This design was run with a modified .lib file in place of the original IHP SG13G2 PDK's. Gate delays, capacitances and power were changed (see the excerpt below), so these are not the results of the original IHP SG13G2. The PDK's .lef, .gds and wire RC files are unchanged.

==> config.mk <==
export PLATFORM = ihp-sg13g2
export DESIGN_NAME = uart_word_loader
export DESIGN_NICKNAME = d
export VERILOG_FILES = /design/src/rtl/uart_word_loader.sv
export SDC_FILE = /design/constraint.sdc
export NUM_CORES = 1
export LEC_CHECK = 0
export BUFFER_PORTS_ARGS = -buffer_cell sg13g2_buf_2
export CORE_MARGIN = 22
export CORE_UTILIZATION = 25
export CTS_CLUSTER_SIZE = 4
export DETAILED_ROUTE_END_ITERATION = 12
export LIB_FILES = /design/modified/sg13g2_stdcell_typ_1p20V_25C.lib
export PLACE_DENSITY = 0.43
export SKIP_CTS_REPAIR_TIMING = 1
export SLEW_MARGIN = 20
export SYNTH_ARGS = -nofsm -noshare
export SYNTH_HDL_FRONTEND = slang
export SYNTH_SLANG_ARGS = --single-unit
==> constraint.sdc <==
create_clock -name sysclk -period 2.88 [get_ports sysclk]
set_input_delay 0.288 -clock sysclk [delete_from_list [all_inputs] [get_ports sysclk]]
set_output_delay 0.288 -clock sysclk [all_outputs]
set_load 0.1 [all_outputs]
==> src/rtl/uart_word_loader.sv <==
// uart_word_loader
//   Receives an 8N1 UART byte stream (LSB first) and packs accepted bytes
//   big-endian into 32-bit words that are written to a word memory. Word 0
//   is a length header N (saturated to MAX_WORDS-1); after the header plus
//   N payload words the loader sets load_done and ignores further bytes.
//
// Ports
//   sysclk     : system clock, all logic on rising edge
//   rst        : synchronous active-high reset
//   RxSerial   : asynchronous UART line, idle high
//   mem_we     : one-cycle word write strobe
//   mem_addr   : byte address of the word write (word aligned)
//   mem_wdata  : assembled word
//   byte_valid : one-cycle pulse per accepted byte
//   load_done  : sticky, load complete
//   frame_err  : sticky, a stop bit was sampled low
module uart_word_loader #(
  parameter int unsigned CLK_FREQ  = 100000000,
  parameter int unsigned BAUD      = 9600,
  parameter int unsigned MAX_WORDS = 256
) (
  input  logic        sysclk,
  input  logic        rst,
  input  logic        RxSerial,
  output logic        mem_we,
  output logic [31:0] mem_addr,
  output logic [31:0] mem_wdata,
  output logic        byte_valid,
  output logic        load_done,
  output logic        frame_err
);

  localparam int unsigned CLKS_PER_BIT = CLK_FREQ / BAUD;
  localparam int unsigned HALF         = CLKS_PER_BIT / 2;
  localparam int unsigned CW           = $clog2(CLKS_PER_BIT + 1);
  localparam logic [CW-1:0] BIT_LAST   = CW'(CLKS_PER_BIT - 1);
  localparam logic [CW-1:0] HALF_LAST  = CW'(HALF - 1);
  localparam logic [31:0] MAX_LEN      = 32'(MAX_WORDS - 1);

  typedef enum logic [1:0] {IDLE, START, DATA, STOP} state_t;

  state_t        state;
  logic          rx_meta, rx_sync, rx_prev;
  logic [CW-1:0] baud_cnt;
  logic [2:0]    bit_cnt;
  logic [7:0]    shift;
  logic [31:0]   word_buf;
  logic [1:0]    byte_cnt;
  logic          word_ready;
  logic [29:0]   word_index;
  logic [29:0]   payload_len;
  logic          done_pending;

  logic [29:0]   header_len;
  logic          last_word;
  logic          busy;

  // The header word is still in word_buf when it is written, so its
  // saturated length is used directly to decide whether it is also the last.
  always_comb begin
    header_len = (word_buf > MAX_LEN) ? MAX_LEN[29:0] : word_buf[29:0];
    last_word  = (word_index == '0) ? (header_len == '0)
                                    : (word_index == payload_len);
    busy       = load_done | done_pending;
  end

  always_ff @(posedge sysclk) begin
    if (rst) begin
      rx_meta      <= 1'b1;
      rx_sync      <= 1'b1;
      rx_prev      <= 1'b1;
      state        <= IDLE;
      baud_cnt     <= '0;
      bit_cnt      <= '0;
      shift        <= '0;
      word_buf     <= '0;
      byte_cnt     <= '0;
      word_ready   <= 1'b0;
      word_index   <= '0;
      payload_len  <= '0;
      done_pending <= 1'b0;
      mem_we       <= 1'b0;
      mem_addr     <= '0;
      mem_wdata    <= '0;
      byte_valid   <= 1'b0;
      load_done    <= 1'b0;
      frame_err    <= 1'b0;
    end else begin
      rx_meta    <= RxSerial;
      rx_sync    <= rx_meta;
      rx_prev    <= rx_sync;
      byte_valid <= 1'b0;
      mem_we     <= 1'b0;
      word_ready <= 1'b0;

      if (done_pending) begin
        load_done    <= 1'b1;
        done_pending <= 1'b0;
      end

      // Word write lands the cycle after the 4th byte_valid.
      if (word_ready) begin
        mem_we       <= 1'b1;
        mem_addr     <= {word_index, 2'b00};
        mem_wdata    <= word_buf;
        word_index   <= word_index + 30'd1;
        done_pending <= last_word;
        if (word_index == '0) payload_len <= header_len;
      end

      case (state)
        IDLE: begin
          if (rx_prev && !rx_sync) begin
            state    <= START;
            baud_cnt <= '0;
          end
        end
        START: begin
          if (baud_cnt == HALF_LAST) begin
            baud_cnt <= '0;
            bit_cnt  <= '0;
            state    <= rx_sync ? IDLE : DATA;
          end else begin
            baud_cnt <= baud_cnt + 1'b1;
          end
        end
        DATA: begin
          if (baud_cnt == BIT_LAST) begin
            baud_cnt <= '0;
            shift    <= {rx_sync, shift[7:1]};
            bit_cnt  <= bit_cnt + 3'd1;
            if (bit_cnt == 3'd7) state <= STOP;
          end else begin
            baud_cnt <= baud_cnt + 1'b1;
          end
        end
        STOP: begin
          if (baud_cnt == BIT_LAST) begin
            baud_cnt <= '0;
            state    <= IDLE;
            if (!busy) begin
              if (rx_sync) begin
                byte_valid <= 1'b1;
                word_buf   <= {word_buf[23:0], shift};
                byte_cnt   <= byte_cnt + 2'd1;
                if (byte_cnt == 2'd3) word_ready <= 1'b1;
              end else begin
                frame_err <= 1'b1;
              end
            end
          end else begin
            baud_cnt <= baud_cnt + 1'b1;
          end
        end
        default: state <= IDLE;
      endcase
    end
  end

endmodule

==> ihp-sg13g2_excerpts/config.mk <==
# Excerpt of ihp-sg13g2/config.mk
# The design's config.mk overrides what is set with ?=.
export DONT_USE_CELLS += \
sg13g2_lgcp_1 \
sg13g2_sighold \
sg13g2_slgcp_1 \
sg13g2_dfrbp_2
export IO_PLACER_V ?= Metal2
export IO_PLACER_H ?= Metal3
export MIN_ROUTING_LAYER    ?= Metal2
export MAX_ROUTING_LAYER    ?= Metal5
==> ihp-sg13g2_excerpts/tech.lef <==
# Excerpt of ihp-sg13g2/lef/sg13g2_tech.lef
LAYER Metal1
  TYPE ROUTING ;
  DIRECTION HORIZONTAL ;
  PITCH 0.42 ;
  WIDTH 0.16 ;
END Metal1
LAYER Metal2
  TYPE ROUTING ;
  DIRECTION VERTICAL ;
  PITCH 0.48 ;
  WIDTH 0.20 ;
END Metal2
LAYER Metal3
  TYPE ROUTING ;
  DIRECTION HORIZONTAL ;
  PITCH 0.42 ;
  WIDTH 0.20 ;
END Metal3
LAYER Metal4
  TYPE ROUTING ;
  DIRECTION VERTICAL ;
  PITCH 0.48 ;
  WIDTH 0.20 ;
END Metal4
LAYER Metal5
  TYPE ROUTING ;
  DIRECTION HORIZONTAL ;
  PITCH 0.42 ;
  WIDTH 0.20 ;
END Metal5
# Excerpt of ihp-sg13g2/lef/sg13g2_stdcell.lef
SITE CoreSite
  CLASS CORE ;
  SIZE 0.48 BY 3.78 ;
END CoreSite
==> ihp-sg13g2_excerpts/setRC.tcl <==
# Excerpt of ihp-sg13g2/setRC.tcl
# kohm/um and pF/um, for estimates until the routed wires are extracted.
set_layer_rc -layer Metal2 -resistance 2.53519E-03 -capacitance 1.69121E-04
set_layer_rc -layer Metal3 -resistance 1.54329E-03 -capacitance 1.82832E-04
set_layer_rc -layer Metal4 -resistance 6.31424E-04 -capacitance 1.66454E-04
set_layer_rc -layer Metal5 -resistance 6.84051E-04 -capacitance 8.57431E-05
set_wire_rc -signal -resistance 2.07259E-03 -capacitance 1.73072E-04
set_wire_rc -clock -resistance 2.48603E-03 -capacitance 1.44812E-04
==> ihp-sg13g2_excerpts/modified/cells.lib <==
/* modified .lib (not the original values) */
/* An excerpt, not the whole library; the values are the modified ones that the flow read. It holds,
   for a selection of cell families, the type with the most total area after synthesis of run 1.
   Some cells of the worst setup path after synthesis of run 1 are included. Some of that path's
   arcs have their delay table, with only the index points near the path's slews and loads. Further
   tables are examples, with their first few index points only. Other cells, attributes and tables
   are omitted. */
/* /design/modified/sg13g2_stdcell_typ_1p20V_25C.lib (modified) */
library (sg13g2_stdcell_typ_1p20V_25C) {
  delay_model : table_lookup;
  capacitive_load_unit (1,pf);
  leakage_power_unit : "1pW";
  time_unit : "1ns";
  voltage_unit : "1V";
  nom_voltage : 1.2;
  power_lut_template (POWER_7x7ds1) {
    variable_1 : input_transition_time;
    variable_2 : total_output_net_capacitance;
  }
  lu_table_template (TIMING_DELAY_7x7ds1) {
    variable_1 : input_net_transition;
    variable_2 : total_output_net_capacitance;
  }
  power_lut_template (passive_POWER_7x1ds1) {
    variable_1 : input_transition_time;
  }
  cell (sg13g2_a21oi_1) {
    area : 9.072;
    cell_leakage_power : 176.295;
    pin (Y) {
      direction : "output";
      function : "!((A1*A2)+B1)";
      max_capacitance : 0.3;
      internal_power () {
        related_pin : "B1";
        rise_power (POWER_7x7ds1) {
          index_1 ("0.0186, 0.0966, 0.174");
          index_2 ("0.001, 0.0234");
          values ( \
            "0.0019843, 0.00238021", \
            "0.00193171, 0.00216001", \
            "0.00206797, 0.00209228" \
          );
        }
      }
    }
    pin (A1) {
      direction : "input";
      capacitance : 0.00316462;
    }
    pin (A2) {
      direction : "input";
      capacitance : 0.00320196;
    }
    pin (B1) {
      direction : "input";
      capacitance : 0.0030222;
    }
  }
  cell (sg13g2_a21oi_2) {
    area : 14.5152;
    pin (Y) {
      direction : "output";
      function : "!((A1*A2)+B1)";
      max_capacitance : 0.6;
      timing () {
        related_pin : "A2";
        timing_sense : negative_unate;
        timing_type : combinational;
        cell_rise (TIMING_DELAY_7x7ds1) {
          index_1 ("0.0186, 0.0966");
          index_2 ("0.001, 0.0468");
          values ( \
            "0.0611945, 0.222868", \
            "0.0942583, 0.262627" \
          );
        }
      }
    }
    pin (A1) {
      direction : "input";
      capacitance : 0.00610369;
    }
    pin (A2) {
      direction : "input";
      capacitance : 0.00638429;
    }
    pin (B1) {
      direction : "input";
      capacitance : 0.00592212;
    }
  }
  cell (sg13g2_and4_1) {
    area : 14.5152;
    cell_leakage_power : 132.161;
    pin (X) {
      direction : "output";
      function : "(A*B*C*D)";
      max_capacitance : 0.3;
      timing () {
        related_pin : "A";
        timing_sense : positive_unate;
        timing_type : combinational;
        cell_rise (TIMING_DELAY_7x7ds1) {
          index_1 ("0.0186, 0.0966, 0.174");
          index_2 ("0.001, 0.0234");
          values ( \
            "0.117196, 0.202549", \
            "0.148176, 0.234235", \
            "0.173478, 0.260482" \
          );
        }
      }
    }
    pin (A) {
      direction : "input";
      capacitance : 0.00263044;
    }
    pin (B) {
      direction : "input";
      capacitance : 0.00277033;
    }
    pin (C) {
      direction : "input";
      capacitance : 0.00276522;
    }
    pin (D) {
      direction : "input";
      capacitance : 0.00277406;
    }
  }
  cell (sg13g2_buf_1) {
    area : 7.2576;
    cell_leakage_power : 162.166;
    pin (X) {
      direction : "output";
      function : "A";
      max_capacitance : 0.3;
    }
    pin (A) {
      direction : "input";
      capacitance : 0.00251236;
    }
  }
  cell (sg13g2_buf_4) {
    area : 14.5152;
    pin (X) {
      direction : "output";
      function : "A";
      max_capacitance : 1.2;
      timing () {
        related_pin : "A";
        timing_sense : positive_unate;
        timing_type : combinational;
        cell_fall (TIMING_DELAY_7x7ds1) {
          index_1 ("0.0186, 0.0966");
          index_2 ("0.001, 0.0936");
          values ( \
            "0.057449, 0.116514", \
            "0.0918575, 0.151851" \
          );
        }
      }
    }
    pin (A) {
      direction : "input";
      capacitance : 0.00410939;
    }
  }
  cell (sg13g2_dfrbpq_1) {
    area : 48.9888;
    cell_leakage_power : 663.671;
    pin (Q) {
      direction : "output";
      function : "IQ";
      max_capacitance : 0.3;
      timing () {
        related_pin : "CLK";
        timing_sense : non_unate;
        timing_type : rising_edge;
        cell_rise (TIMING_DELAY_7x7ds1) {
          index_1 ("0.0186, 0.0966");
          index_2 ("0.001, 0.0234");
          values ( \
            "0.165691, 0.234849", \
            "0.205516, 0.275284" \
          );
        }
      }
    }
    pin (CLK) {
      direction : "input";
      capacitance : 0.00404373;
      internal_power () {
        rise_power (passive_POWER_7x1ds1) {
          index_1 ("0.0186, 0.0966, 0.174");
          values ( \
            "0.00596527, 0.00575667, 0.00577093" \
          );
        }
      }
    }
    pin (D) {
      direction : "input";
      capacitance : 0.00207265;
    }
    pin (RESET_B) {
      direction : "input";
      capacitance : 0.00742652;
    }
    ff (IQ,IQN) {
      clear : "RESET_B'";
      clocked_on : "CLK";
      next_state : "D";
    }
  }
  cell (sg13g2_inv_1) {
    area : 5.4432;
    cell_leakage_power : 51.6626;
    pin (Y) {
      direction : "output";
      function : "!(A)";
      max_capacitance : 0.3;
      timing () {
        related_pin : "A";
        timing_sense : negative_unate;
        timing_type : combinational;
        cell_rise (TIMING_DELAY_7x7ds1) {
          index_1 ("0.0186, 0.0966, 0.174");
          index_2 ("0.001, 0.0234, 0.039");
          values ( \
            "0.0215929, 0.0891417, 0.134544", \
            "0.0418251, 0.133748, 0.180959", \
            "0.0519323, 0.169082, 0.221799" \
          );
        }
      }
    }
    pin (A) {
      direction : "input";
      capacitance : 0.00361299;
    }
  }
  cell (sg13g2_mux2_1) {
    area : 18.144;
    cell_leakage_power : 298.07;
    pin (X) {
      direction : "output";
      function : "(!S*A0)+(S*A1)";
      max_capacitance : 0.3;
      timing () {
        related_pin : "A0";
        timing_sense : positive_unate;
        timing_type : combinational;
        cell_rise (TIMING_DELAY_7x7ds1) {
          index_1 ("0.0186, 0.0966, 0.174");
          index_2 ("0.001, 0.0234, 0.039");
          values ( \
            "0.0878716, 0.166418, 0.21579", \
            "0.127371, 0.206288, 0.255768", \
            "0.154251, 0.234161, 0.283799" \
          );
        }
      }
    }
    pin (A0) {
      direction : "input";
      capacitance : 0.00319763;
    }
    pin (A1) {
      direction : "input";
      capacitance : 0.0033173;
    }
    pin (S) {
      direction : "input";
      capacitance : 0.00580786;
    }
  }
  cell (sg13g2_nand2_1) {
    area : 7.2576;
    cell_leakage_power : 79.6207;
    pin (Y) {
      direction : "output";
      function : "!(A*B)";
      max_capacitance : 0.3;
      internal_power () {
        related_pin : "B";
        rise_power (POWER_7x7ds1) {
          index_1 ("0.0186, 0.0966, 0.174");
          index_2 ("0.001, 0.0234");
          values ( \
            "0.00109335, 0.00117604", \
            "0.00100784, 0.00109974", \
            "0.00107305, 0.00106518" \
          );
        }
      }
    }
    pin (A) {
      direction : "input";
      capacitance : 0.00360741;
    }
    pin (B) {
      direction : "input";
      capacitance : 0.00372265;
    }
  }
  cell (sg13g2_nand4_1) {
    area : 10.8864;
    pin (Y) {
      direction : "output";
      function : "!(A*B*C*D)";
      max_capacitance : 0.3;
      timing () {
        related_pin : "D";
        timing_sense : negative_unate;
        timing_type : combinational;
        cell_fall (TIMING_DELAY_7x7ds1) {
          index_1 ("0.0186, 0.0966");
          index_2 ("0.001, 0.0234");
          values ( \
            "0.0929111, 0.292197", \
            "0.121849, 0.324783" \
          );
        }
      }
    }
    pin (A) {
      direction : "input";
      capacitance : 0.00358879;
    }
    pin (B) {
      direction : "input";
      capacitance : 0.00376292;
    }
    pin (C) {
      direction : "input";
      capacitance : 0.00378634;
    }
    pin (D) {
      direction : "input";
      capacitance : 0.00374917;
    }
  }
  cell (sg13g2_nor2_1) {
    area : 7.2576;
    cell_leakage_power : 57.2172;
    pin (Y) {
      direction : "output";
      function : "!(A+B)";
      max_capacitance : 0.3;
      timing () {
        related_pin : "A";
        timing_sense : negative_unate;
        timing_type : combinational;
        cell_rise (TIMING_DELAY_7x7ds1) {
          index_1 ("0.0186, 0.0966");
          index_2 ("0.001, 0.0234");
          values ( \
            "0.0343973, 0.141792", \
            "0.0538007, 0.167313" \
          );
        }
      }
    }
    pin (A) {
      direction : "input";
      capacitance : 0.00364882;
    }
    pin (B) {
      direction : "input";
      capacitance : 0.00350287;
    }
  }
  cell (sg13g2_o21ai_1) {
    area : 9.072;
    cell_leakage_power : 103.845;
    pin (Y) {
      direction : "output";
      function : "!((A1+A2)*B1)";
      max_capacitance : 0.3;
      timing () {
        related_pin : "A1";
        timing_sense : negative_unate;
        timing_type : combinational;
        cell_rise (TIMING_DELAY_7x7ds1) {
          index_1 ("0.0186, 0.0966, 0.174");
          index_2 ("0.001, 0.0234");
          values ( \
            "0.0741941, 0.248226", \
            "0.105837, 0.284196", \
            "0.126411, 0.314979" \
          );
        }
      }
    }
    pin (A1) {
      direction : "input";
      capacitance : 0.00414701;
    }
    pin (A2) {
      direction : "input";
      capacitance : 0.00410894;
    }
    pin (B1) {
      direction : "input";
      capacitance : 0.00394784;
    }
  }
  cell (sg13g2_or2_1) {
    area : 9.072;
    cell_leakage_power : 86.1713;
    pin (X) {
      direction : "output";
      function : "(A+B)";
      max_capacitance : 0.3;
    }
    pin (A) {
      direction : "input";
      capacitance : 0.00249344;
    }
    pin (B) {
      direction : "input";
      capacitance : 0.00232009;
    }
  }
  cell (sg13g2_or3_1) {
    area : 12.7008;
    pin (X) {
      direction : "output";
      function : "(A+B+C)";
      max_capacitance : 0.3;
      timing () {
        related_pin : "C";
        timing_sense : positive_unate;
        timing_type : combinational;
        cell_fall (TIMING_DELAY_7x7ds1) {
          index_1 ("0.0186, 0.0966");
          index_2 ("0.001, 0.0234");
          values ( \
            "0.147558, 0.245442", \
            "0.18511, 0.283846" \
          );
        }
      }
    }
    pin (A) {
      direction : "input";
      capacitance : 0.00262017;
    }
    pin (B) {
      direction : "input";
      capacitance : 0.00255291;
    }
    pin (C) {
      direction : "input";
      capacitance : 0.00242711;
    }
  }
  cell (sg13g2_or4_1) {
    area : 14.5152;
    pin (X) {
      direction : "output";
      function : "(A+B+C+D)";
      max_capacitance : 0.3;
      timing () {
        related_pin : "A";
        timing_sense : positive_unate;
        timing_type : combinational;
        cell_fall (TIMING_DELAY_7x7ds1) {
          index_1 ("0.0186, 0.0966");
          index_2 ("0.001, 0.0234, 0.039");
          values ( \
            "0.244086, 0.358013, 0.411805", \
            "0.278388, 0.392287, 0.447022" \
          );
        }
      }
    }
    pin (A) {
      direction : "input";
      capacitance : 0.00261373;
    }
    pin (B) {
      direction : "input";
      capacitance : 0.00252212;
    }
    pin (C) {
      direction : "input";
      capacitance : 0.00248903;
    }
    pin (D) {
      direction : "input";
      capacitance : 0.00240611;
    }
  }
  cell (sg13g2_tiehi) {
    area : 7.2576;
    cell_leakage_power : 45.2916;
    pin (L_HI) {
      direction : "output";
      function : "1";
    }
  }
  cell (sg13g2_xor2_1) {
    area : 14.5152;
    cell_leakage_power : 221.78;
    pin (X) {
      direction : "output";
      function : "(A^B)";
      max_capacitance : 0.3;
      timing () {
        related_pin : "A";
        timing_sense : non_unate;
        timing_type : combinational;
        cell_rise (TIMING_DELAY_7x7ds1) {
          index_1 ("0.0186, 0.0966, 0.174");
          index_2 ("0.001, 0.0234");
          values ( \
            "0.0557899, 0.181134", \
            "0.0829726, 0.212579", \
            "0.0996075, 0.239048" \
          );
        }
      }
    }
    pin (A) {
      direction : "input";
      capacitance : 0.00626234;
    }
    pin (B) {
      direction : "input";
      capacitance : 0.00559781;
    }
  }
}
Results with the modified .lib:
Use of the excerpt's cells after synthesis of run 1
{ "synth_cell_usage": {"columns": ["cell", "n", "area_um2"], "rows": [
  ["dfrbpq_1", 170, 8328.1],
  ["nand2_1", 165, 1197.5],
  ["a21oi_1", 121, 1097.7],
  ["buf_1", 60, 435.5],
  ["nor2_1", 51, 370.1],
  ["xor2_1", 22, 319.3],
  ["nand4_1", 18, 196.0],
  ["inv_1", 28, 152.4],
  ["o21ai_1", 15, 136.1],
  ["buf_4", 9, 130.6],
  ["and4_1", 7, 101.6],
  ["or2_1", 6, 54.4],
  ["or3_1", 4, 50.8],
  ["or4_1", 3, 43.5],
  ["mux2_1", 1, 18.1],
  ["a21oi_2", 1, 14.5],
  ["tiehi", 1, 7.3],
  ["types not in the excerpt (17)", 199, 2115.5],
  ["total", 881, 14769.1]
]} }

Worst setup path after synthesis of run 1, arc by arc
Ideal clock, no wire load.
{ "synth_launch": {"path_kind": "register -> register", "launch_clk_at_ns": 0.0000} }
{ "synth_arcs": {"columns": ["cell", "arc", "edge_in_out", "input_transition_ns", "fanout", "output_load_pF", "cell_delay_ns"], "rows": [
  ["dfrbpq_1", "CLK -> Q", "rise -> rise", 0.0000, 1, 0.0097, 0.1829],
  ["buf_8", "A -> X", "rise -> rise", 0.0534, 6, 0.0268, 0.0763],
  ["nand4_1", "D -> Y", "rise -> fall", 0.0261, 1, 0.0039, 0.1218],
  ["buf_4", "A -> X", "fall -> fall", 0.0936, 6, 0.0209, 0.1034],
  ["or4_1", "A -> X", "fall -> fall", 0.0305, 1, 0.0039, 0.2642],
  ["buf_4", "A -> X", "fall -> fall", 0.0594, 10, 0.0386, 0.0996],
  ["or3_1", "A -> X", "fall -> fall", 0.0412, 1, 0.0039, 0.1973],
  ["buf_4", "A -> X", "fall -> fall", 0.0494, 7, 0.0259, 0.0870],
  ["or3_1", "C -> X", "fall -> fall", 0.0326, 1, 0.0063, 0.1774],
  ["a21oi_2", "A2 -> Y", "fall -> rise", 0.0583, 1, 0.0021, 0.0818]
]} }
{ "synth_path_end": {"arrival_time_ns": 1.3919, "required_time_ns": 2.7442, "path_slack_ns": 1.3523} }

Results with the modified .lib:
==> results of run 1 <==
-- power by group through the flow --
stage / Sequential [uW] / Clock [uW] / Combinational (uW)
6_report: 1730 / 2160 / 84.7
3_3_place_gp: 1740 / 0 / 83.4
5_1_grt: 1730 / 2320 / 96.4
2_1_floorplan: 1740 / 0 / 67.4
4_1_cts: 1730 / 2210 / 83.1
3_5_place_dp: 1740 / 0 / 83.1
-- metal layers --
layer | GRT usage [%] | up-vias
Metal1 | - | 3450
Metal3 | 8.28 | 48
Metal4 | 0 | 0
Metal5 | 0 | -
Metal2 | 10.7 | 2803
-- flip-flops by register name, summed over array words and instances, names as in the netlist, 2 cells and up --
name,flops
mem_wdata,32
word_buf,32
mem_addr,30
word_index,30
baud_cnt,14
payload_len,8
shift,8
bit_cnt,3
byte_cnt,2
state,2
-- through the flow --
| step | hold slack (ns) | power [uW] |
|---|---|---|
| after floorplan | 0.289 | 1810 |
| after global placement | 0.314 | 1830 |
| after detailed placement | 0.317 | 1830 |
| after CTS | 0.0771 | 4020 |
| after global routing | 0.0674 | 4150 |
| final | 0.112 | 3970 |
-- worst max-delay path by stage --
stage	cells after the start	startpoint	end
finish	7	baud_cnt[2]	word_buf[31]
global route	7	baud_cnt[2]	word_buf[29]
detailed placement	7	baud_cnt[2]	word_buf[31]
floorplan	9	word_index[2]	word_index[23]
global placement	5	word_index[1]	word_index[23]
CTS	7	baud_cnt[2]	word_buf[31]
-- final cells by class --
class                           count  area (um2)  area share, %
Timing Repair Buffer              134        1100           6.09
Tie cell                          172        1250           6.93
Inverter                           28         152          0.846
Sequential cell                   170        8330           46.2
Clock buffer                       59        1650           9.16
Multi-Input combinational cell    598        5540           30.7
-- cell families after synthesis --
group,share of synthesized area (%)
XOR/XNOR,4.03
other,0.0983
multiplexers,0.123
AO/OA/AOI/OAI,9.83
flip-flops,56.4
buffers and inverters,6.02
AND/OR/NAND/NOR,23.5
-- cells in the final DEF (no fill, tap or decap) --
cell type	netlist	layout
a21o_1	2	2
a21oi_1	121	121
a21oi_2	1	1
a221oi_1	10	10
a22oi_1	3	3
and2_1	6	6
and3_1	4	4
and4_1	7	7
buf_1	60	65
buf_16	0	16
buf_2	11	69
buf_4	9	10
buf_8	3	33
dfrbpq_1	170	170
inv_1	28	28
mux2_1	1	1
nand2_1	165	165
nand2_2	1	1
nand2b_1	69	69
nand3_1	15	15
nand3b_1	6	6
nand4_1	18	18
nor2_1	51	51
nor2b_1	7	7
nor3_1	15	15
nor4_1	26	26
nor4_2	1	1
o21ai_1	15	15
or2_1	6	6
or3_1	4	4
or4_1	3	3
tiehi	1	170
tielo	1	2
xnor2_1	19	19
xor2_1	22	22
==> metrics, run 1 <==
status=finished, violations left; failing checks=fanout limit; Metal4 WL=around 330 um; Final Instance Area=18000 um2; Crit Path Class=flip-flop to flip-flop; Max rail drop VDD=0.00658 V; Port Buffers=just under 70; worst hold path depth=2; Rows=64; largest cells by area after synthesis=dfrbpq_1 (56%), nand2_1 (8.1%), a21oi_1 (7.4%); GR Overflow Total=0; Metal3 Wirelength=around 14000 um; Fillers=3981; via count of the routed design=around 6300; top cell type's share of synthesized area=approximately 56%; CP cell instances=nand4_1, nor4_1, and4_1, buf_1, buf_1, nand2_1, a21oi_1; mapped cell area=~15000 um2; net switching fraction of the power=between 20% and 30%; Initial Util=25.1%; Placeable Area=approximately 60000 um2; hold endpoint=rx_meta; clock sinks=170; first-pass GRT wire length=about 44000 um; uppermost layer routed=Metal4; CTS clk-pin slew, worst paths=approximately 0.030 ns; register bit total from synthesis=170; pin count of the biggest net entering global routing=17; share of cells above drive strength 1=about 11%; most common cell in the netlist=dfrbpq_1; cell mode on critical path=buf_1; Critical Path Max Stage Delay=between 0.4 and 0.5 ns; worst r2r src=baud_cnt[2]; initial antenna violation count=0; Final Hold Fails=0; ant diodes=0; nets@finish=roughly 1200; RSZ-0062 raised after global routing=false; io pins=71; HP Start=RxSerial; Lkg Pwr=roughly 2.1 uW; skew final=approximately 0.0091 ns; Die Ht=between 200 and 300 um; Worst-Margin Slew=around 0.42 ns; Max Cap Viol=0; CTS tree=built; CTS Buf Count=a little under 50; worst r2r path cells=7; Final Max Slew Viols=0; post-synthesis sequential area ratio=56.4%; CP Max Fanout=8; fin crit period=roughly 2.1 ns; Initial DRT Pass Iterations=4; final WL=28300 um; Place WS=between 0.8 and 0.9 ns; Total GRT Usage=4.68%; Tcrit/Tclk final=between 70% and 80%; Yosys Warn Count=1; tap cells=0; Reg2Reg Capture Point=word_buf[31]; Slew HR=between 80 and 90%; max-fanout violation count=1; TNS Setup=0 ns; Synth Area per Inst=~17 um2; Slowest cell on crit path=nor4_1; wire length per cell=approximately 24 um; Skew-Pair Late Insertion Delay=0.36 ns; clock network power share=54.3%; DP Cell Count=roughly 1100; final worst slack=0.800 ns; post-synthesis cell count=between 800 and 900; largest delay contributor family on the critical path=simple AND/OR/NAND/NOR gates; ANT nets after route=0; H-tree levels=5; fin util=a little under a third; Power per Cell Area=~220 nW/um2; Setup crit end kind=flip-flop; area delta synth->final=22.0%; top cells by count, synth=dfrbpq_1 (170), nand2_1 (165), a21oi_1 (121); sequential share of power=between 40% and 50%; Iter 0 DRT Violations=between 200 and 250; required time worst endpoint=between 3 and 4 ns; Pint=2940 uW; Comb pwr share=under 10%; Max Buffers Root-to-Sink=3; Unique masters post-synth=34; Metal2 wire length=around 14000 um; Die X-Extent=approximately 290 um; Critical Path Source Type=flip-flop; Area after DPL=16400 um2; CTS Root Cell=buf_8; Psw=1020 uW; Min-Delay Path Class=primary input to flip-flop; RD Place Congestion=between 0.4 and 0.5; Buf/Inv on CP=2; post-synth top area cell=dfrbpq_1; vias in the first global route=about 6800; post-DP HPWL=between 20000 and 25000 um; drt drc=0; Post-Layout Cell Count=between 1000 and 1500; flop2flop setup slack=about 0.8 ns; crit path DAT=2.30 ns; die area=82400 um2; vias per cell=around 5.4; Top FF cell, synth=dfrbpq_1; maximum clock rate=0.481 GHz; Setup violations, final=0
(Power assumes the default switching activity.)
==> run 2, diff against run 1 <==
--- a/config.mk
+++ b/config.mk
@@ -11,7 +11,7 @@
 export CTS_CLUSTER_SIZE = 4
 export DETAILED_ROUTE_END_ITERATION = 12
 export LIB_FILES = /design/modified/sg13g2_stdcell_typ_1p20V_25C.lib
-export PLACE_DENSITY = 0.43
+export PLACE_DENSITY = 0.44
 export SKIP_CTS_REPAIR_TIMING = 1
 export SLEW_MARGIN = 20
 export SYNTH_ARGS = -nofsm -noshare
==> constraint.sdc (replaced) <==
create_clock -name sysclk -period 1.9 [get_ports sysclk]
set_input_delay 0.19 -clock sysclk [delete_from_list [all_inputs] [get_ports sysclk]]
set_output_delay 0.19 -clock sysclk [all_outputs]
set_load 0.1 [all_outputs]
Results with the modified .lib:
==> run 2 against run 1 <==
The flow still finishes with violations (fanout limit); utilization up 0.31 points; register-to-register slack got worse by 0.59 ns; sequential share of layout area decreased by 0.46 points; largest cell class unchanged; highest routed layer unchanged.
==> metrics, run 2 (same netlist as run 1, synthesis figures left out) <==
status=finished, violations left; failing checks=fanout limit; ant diodes=0 (unchanged); RD Place Congestion=0.492 (-0.32%); TNS Setup=0 ns (unchanged); CTS Buf Count=49 (unchanged); Final Max Slew Viols=0 (unchanged); Tcrit/Tclk final=89.0% (+17 points); CTS tree=built; vias in the first global route=6808 (+0.74%); Hold Slack=0.137 ns (+0.0247 ns); worst r2r src=baud_cnt[2]; Pint=4460 uW (+52%); Comb pwr share=2.1% (about the same); max-fanout violation count=1 (unchanged); wire length per cell=24.2 um (-0.75%); area delta synth->final=23.2%; initial antenna violation count=0 (unchanged); Critical Path Source Type=flip-flop; required time worst endpoint=2.10 ns (-1.00 ns); Slew HR=85.4% (+2.2 points); Initial Util=25.1% (unchanged); most frequent cells in the layout=dfrbpq_1 (170), tiehi (170), nand2_1 (165); Port Buffers=68 (unchanged); CTS Root Cell=buf_8; Die X-Extent=287 um (unchanged); Placeable Area=58800 um2 (unchanged); hold endpoint=payload_len[0]; Setup crit end kind=flip-flop; Total GRT Usage=4.73% (+0.051 points); Fillers=3960 (-0.53%); sequential share of power=43.6% (about the same); pin count of the biggest net entering global routing=17 (unchanged); RSZ-0062 raised after global routing=false; largest delay contributor family on the critical path=simple AND/OR/NAND/NOR gates; post-DP HPWL=21500 um (+1.2%); Iter 0 DRT Violations=277 (+20%); via count of the routed design=6285 (-0.25%); nets@finish=1170 (+1.2%); Final Instance Area=18200 um2 (+1.0%); Max rail drop VDD=0.0102 V (+55%); Slowest cell on crit path=nand4_1; total power=6010 uW (+51%); io pins=71 (unchanged); HP Start=rst; flop2flop setup slack=0.21 ns (-0.59 ns); vias per cell=5.35 (-1.4%); Final Hold Fails=0 (unchanged); Reg2Reg Capture Point=state[0]; net switching fraction of the power=25.7% (-0.074 points); Max Cap Viol=0 (unchanged); first-pass GRT wire length=44900 um (+0.99%); CP Max Fanout=6 (-2); Crit Path Class=flip-flop to flip-flop; Min-Delay Path Class=primary input to flip-flop; cell mode on critical path=buf_1; die area=82400 um2 (unchanged); ANT nets after route=0 (unchanged); Multi-input gate area=5540 um2 (unchanged); fin util=31.0% (+0.31 points); Initial DRT Pass Iterations=4 (unchanged); Top Registers=mem_wdata (32), word_buf (32); worst hold path depth=3 (+1); tap cells=0 (unchanged); skew final=0.00889 ns (-0.000172 ns); maximum clock rate=0.591 GHz (+23%); register area=8330 um2 (unchanged); crit path DAT=1.89 ns (-0.41 ns); Skew-Pair Late Insertion Delay=0.36 ns (about the same); GR Overflow Total=0 (unchanged); Rows=64 (unchanged); Buf/Inv on CP=2 (unchanged); Lkg Pwr=2.14 uW (about the same); Psw=1550 uW (+51%); share of cells above drive strength 1=11.7% (+0.38 points); drt drc=0 (unchanged); fin crit period=1.69 ns (-0.388 ns); Die Ht=287 um (unchanged); H-tree levels=5 (unchanged); worst r2r path cells=7 (unchanged); clock sinks=170 (unchanged); Setup violations, final=0 (unchanged); clock network power share=54.3% (about the same); Worst-Margin Slew=0.367 ns (-0.0558 ns); CP cell instances=nand4_1, nor4_1, buf_1, buf_1, nand2_2, mux2_1, a221oi_1; Max Buffers Root-to-Sink=3 (unchanged); Area after DPL=16500 um2 (+1.0%); CTS clk-pin slew, worst paths=0.03 ns (about the same); Power per Cell Area=330 nW/um2 (+50%); final WL=28500 um (+0.44%); Critical Path Max Stage Delay=0.29 ns (-0.13 ns)
run 2: how the worst max path moves through the flow:
| stage | start | endpoint | cells past startpoint | slack [ns] |
|---|---|---|---|---|
| 3_5_place_dp | baud_cnt[2] | word_buf[21] | 8 | 0.21 |
| 6_report | baud_cnt[2] | state[0] | 7 | 0.21 |
| 2_1_floorplan | word_index[2] | word_index[23] | 9 | 0.37 |
| 3_3_place_gp | baud_cnt[2] | word_buf[16] | 8 | 0.22 |
| 4_1_cts | word_index[3] | word_index[23] | 5 | 0.19 |
| 5_1_grt | baud_cnt[2] | word_buf[2] | 6 | 0.04 |
run 2: cell type report:
type	count	area share, %
inverter	28	0.838
timing repair buffer	148	7.02
tie	172	6.86
clock buffer	59	9.07
sequential	170	45.8
multi-input combinational	598	30.4
run 2: worst min-delay path, delay by kind of cell:
kind	cells	cell delay, ns
buffers and inverters	2	0.21
AOI/OAI and AO/OA	1	0.05
run 2: metal layers:
layer | vias up | wire length [um] | global-route usage [%]
Metal1 | 3480 | - | -
Metal2 | 2739 | 14400 | 10.8
Metal3 | 66 | 13800 | 8.31
Metal4 | 0 | 326 | 0.0318
Metal5 | - | 0 | 0
run 2: per-stage QoR:
step | setup WS [ns] | std cells
floorplan | 0.372 | 1051
global placement | 0.223 | 1115
detailed placement | 0.211 | 1115
CTS | 0.195 | 1174
global route | 0.0420 | 1175
finish | 0.209 | 1175
run 2: power groups by stage:
| stage | Clock [uW] | Sequential, uW | Combinational, uW |
|---|---|---|---|
| 2_1_floorplan | 0 | 2640 | 102 |
| 3_3_place_gp | 0 | 2640 | 128 |
| 3_5_place_dp | 0 | 2640 | 126 |
| 4_1_cts | 3350 | 2620 | 127 |
| 5_1_grt | 3520 | 2620 | 149 |
| 6_report | 3260 | 2620 | 129 |
==> run 3, diff against run 2 <==
--- a/config.mk
+++ b/config.mk
@@ -5,6 +5,8 @@
 export SDC_FILE = /design/constraint.sdc
 export NUM_CORES = 1
 export LEC_CHECK = 0
+export ABC_AREA = 1
+export ABC_CLOCK_PERIOD_IN_PS = 1900
 export BUFFER_PORTS_ARGS = -buffer_cell sg13g2_buf_2
 export CORE_MARGIN = 22
 export CORE_UTILIZATION = 25
Results with the modified .lib:
==> run 3 against run 2 <==
The flow still finishes with violations (fanout limit); combinational power is 40% higher; maximum frequency increased by 0.57%; power up 1.2%; die area is 2.5% lower; area after synthesis fell by 3.0%; non-clock buffer count decreased by 2; hold slack got worse by 0.11 ns; synthesized cell count up 2.2%; sequential share of layout area up 0.61 points; critical path depth increased by 3; critical endpoint is now word_buf[31]; highest routed layer unchanged.
==> metrics, run 3 <==
fin crit period=1.68 ns (-0.00967 ns); failing checks=fanout limit; most common cell in the netlist=nor2_1; final WL=28300 um (-0.55%); CTS Root Cell=buf_8; vias in the first global route=6752 (-0.82%); most frequent cells in the layout=nor2_1 (303), dfrbpq_1 (170), tiehi (170); tap cells=0 (unchanged); Critical Path Source=baud_cnt[0]; required time worst endpoint=2.12 ns (+0.02 ns); initial antenna violation count=0 (unchanged); Unique masters post-synth=29 (-15%); Rows=63 (-1.6%); CTS tree=built; Total GRT Usage=4.73% (about the same); io pins=71 (unchanged); vias per cell=5.15 (-3.8%); Setup violations, final=0 (unchanged); ant diodes=0 (unchanged); mapped cell area=14300 um2 (-3.0%); share of cells above drive strength 1=11.5% (-0.17 points); Lkg Pwr=2.04 uW (-4.6%); ANT nets after route=0 (unchanged); crit path DAT=1.90 ns (about the same); register area=8330 um2 (unchanged); wire length per cell=23.1 um (-4.8%); Crit Path Class=flip-flop to flip-flop; Final Hold Fails=0 (unchanged); Yosys Warn Count=1 (unchanged); largest cells by area after synthesis=dfrbpq_1 (58%), nor2_1 (15%), nor3_1 (10%); H-tree levels=5 (unchanged); nets@finish=1222 (+4.4%); Setup crit end kind=flip-flop; commonest non-fill, non-tap cell in the layout=nor2_1; Area after DPL=16300 um2 (-1.5%); Min-Delay Path Class=primary input to flip-flop; clock sinks=170 (unchanged); first-pass GRT wire length=44600 um (-0.63%); Skew-Pair Late Insertion Delay=0.36 ns (about the same); register bit total from synthesis=170 (unchanged); top cells by count, synth=nor2_1 (303), dfrbpq_1 (170), nor3_1 (163); TNS Setup=0 ns (unchanged); CTS Buf Count=49 (unchanged); Slowest cell on crit path=dfrbpq_1; maximum clock rate=0.595 GHz (+0.57%); Hold Slack=0.0260 ns (-0.111 ns); max-fanout violation count=1 (unchanged); Final Max Slew Viols=0 (unchanged); Multi-input gate area=5090 um2 (-8.1%); Placeable Area=56900 um2 (-3.1%); Max rail drop VDD=0.00672 V (-34%); Max Cap Viol=0 (unchanged); area delta synth->final=25.3%; Final Instance Area=18000 um2 (-1.3%); top cell type's share of synthesized area=58.1% (+1.7 points); Tcrit/Tclk final=88.5% (-0.51 points); Worst-Margin Slew=0.336 ns (-0.0312 ns); post-synthesis cell count=900 (+2.2%); Max Buffers Root-to-Sink=3 (unchanged); drt drc=0 (unchanged); post-DP HPWL=21900 um (+1.8%); Critical Path Max Stage Delay=0.22 ns (-0.07 ns); Iter 0 DRT Violations=174 (-37%); Die X-Extent=283 um (-1.3%); Synth Area per Inst=15.9 um2 (-5.0%); Initial Util=25.2% (+0.031 points); RSZ-0062 raised after global routing=false; skew final=0.00589 ns (-0.00300 ns); die area=80300 um2 (-2.5%); Fillers=3837 (-3.1%); RD Place Congestion=0.493 (+0.35%); Die Ht=283 um (-1.3%); Critical Path Source Type=flip-flop; Top FF cell, synth=dfrbpq_1; status=finished, violations left; cell mode on critical path=nor2_1; via count of the routed design=6314 (+0.46%); GR Overflow Total=0 (unchanged); worst r2r src=baud_cnt[0]; post-synthesis sequential area ratio=58.1% (+1.7 points); post-synth top area cell=dfrbpq_1; CP Max Fanout=8 (+2); Power per Cell Area=339 nW/um2 (+2.5%); Port Buffers=68 (unchanged); Slew HR=86.6% (+1.2 points); Initial DRT Pass Iterations=4 (unchanged); CP cell instances=nand2_1, nor2_1, nand2_2, nor2_1, nand2_1, nor2_1, buf_1, buf_1, nor2_1, nor3_1; Top Registers=mem_wdata (32), word_buf (32); pin count of the biggest net entering global routing=17 (unchanged); CTS clk-pin slew, worst paths=0.03 ns (about the same); HP Start=rst
[run 3: area by class of cell]
| class | count | share of cell area (%) |
|---|---|---|
| clock buffer | 59 | 9.19 |
| inverter | 80 | 2.48 |
| multi-input combinational | 600 | 28.3 |
| sequential | 170 | 46.4 |
| tie | 172 | 6.95 |
| timing repair buffer | 146 | 6.67 |
[run 3: cell families after synthesis]
logic type | share of synthesized area [%]
other | 0.101
DFF | 58.1
AOI/OAI and AO/OA | 2.42
xor gates and xnor gates | 0.811
buffers and inverters | 6.28
and+or+nand+nor | 32.3
[run 3: stage by stage]
step	util, %	total power, uW	std cells	setup WS (ns)
after global routing	31.5	6340	1227	0.0156
after floorplan	-	2790	1070	0.423
final	31.5	6080	1227	0.218
after detailed placement	28.6	2830	1167	0.162
after global placement	28.6	2830	1167	0.217
after CTS	31.5	6150	1226	0.149
[run 3: path summary, 6_finish.rpt]
path,endpoint,slack [ns],cells past startpoint
worst max register to register,word_buf[31],0.22,10
worst min register to register,rx_sync,0.29,2
worst min-delay path,baud_cnt[0],0.03,2
worst max-delay path,word_buf[31],0.22,10
[run 3: power by group]
part           switching, uW  total [uW]  internal (uW)
Sequential              7.24        2630           2620
Combinational            159         181           22.2
Clock                   1440        3270           1830
[run 3: metal layers]
layer / track usage [%] / share of wire [%] / wire length (um) / vias to the layer above
Metal4: 0 / 0.19 / 53 / 0
Metal5: 0 / 0 / 0 / -
Metal1: - / - / - / 3565
Metal2: 11.0 / 54 / 15200 / 2739
Metal3: 8.18 / 46 / 13100 / 10
[run 3: critical path: cells and delay by family, from the launching register on]
| kind | cells | cell delay [ns] |
|---|---|---|
| simple gates | 8 | 0.94 |
| buf+inv | 2 | 0.40 |
| flops | 1 | 0.22 |
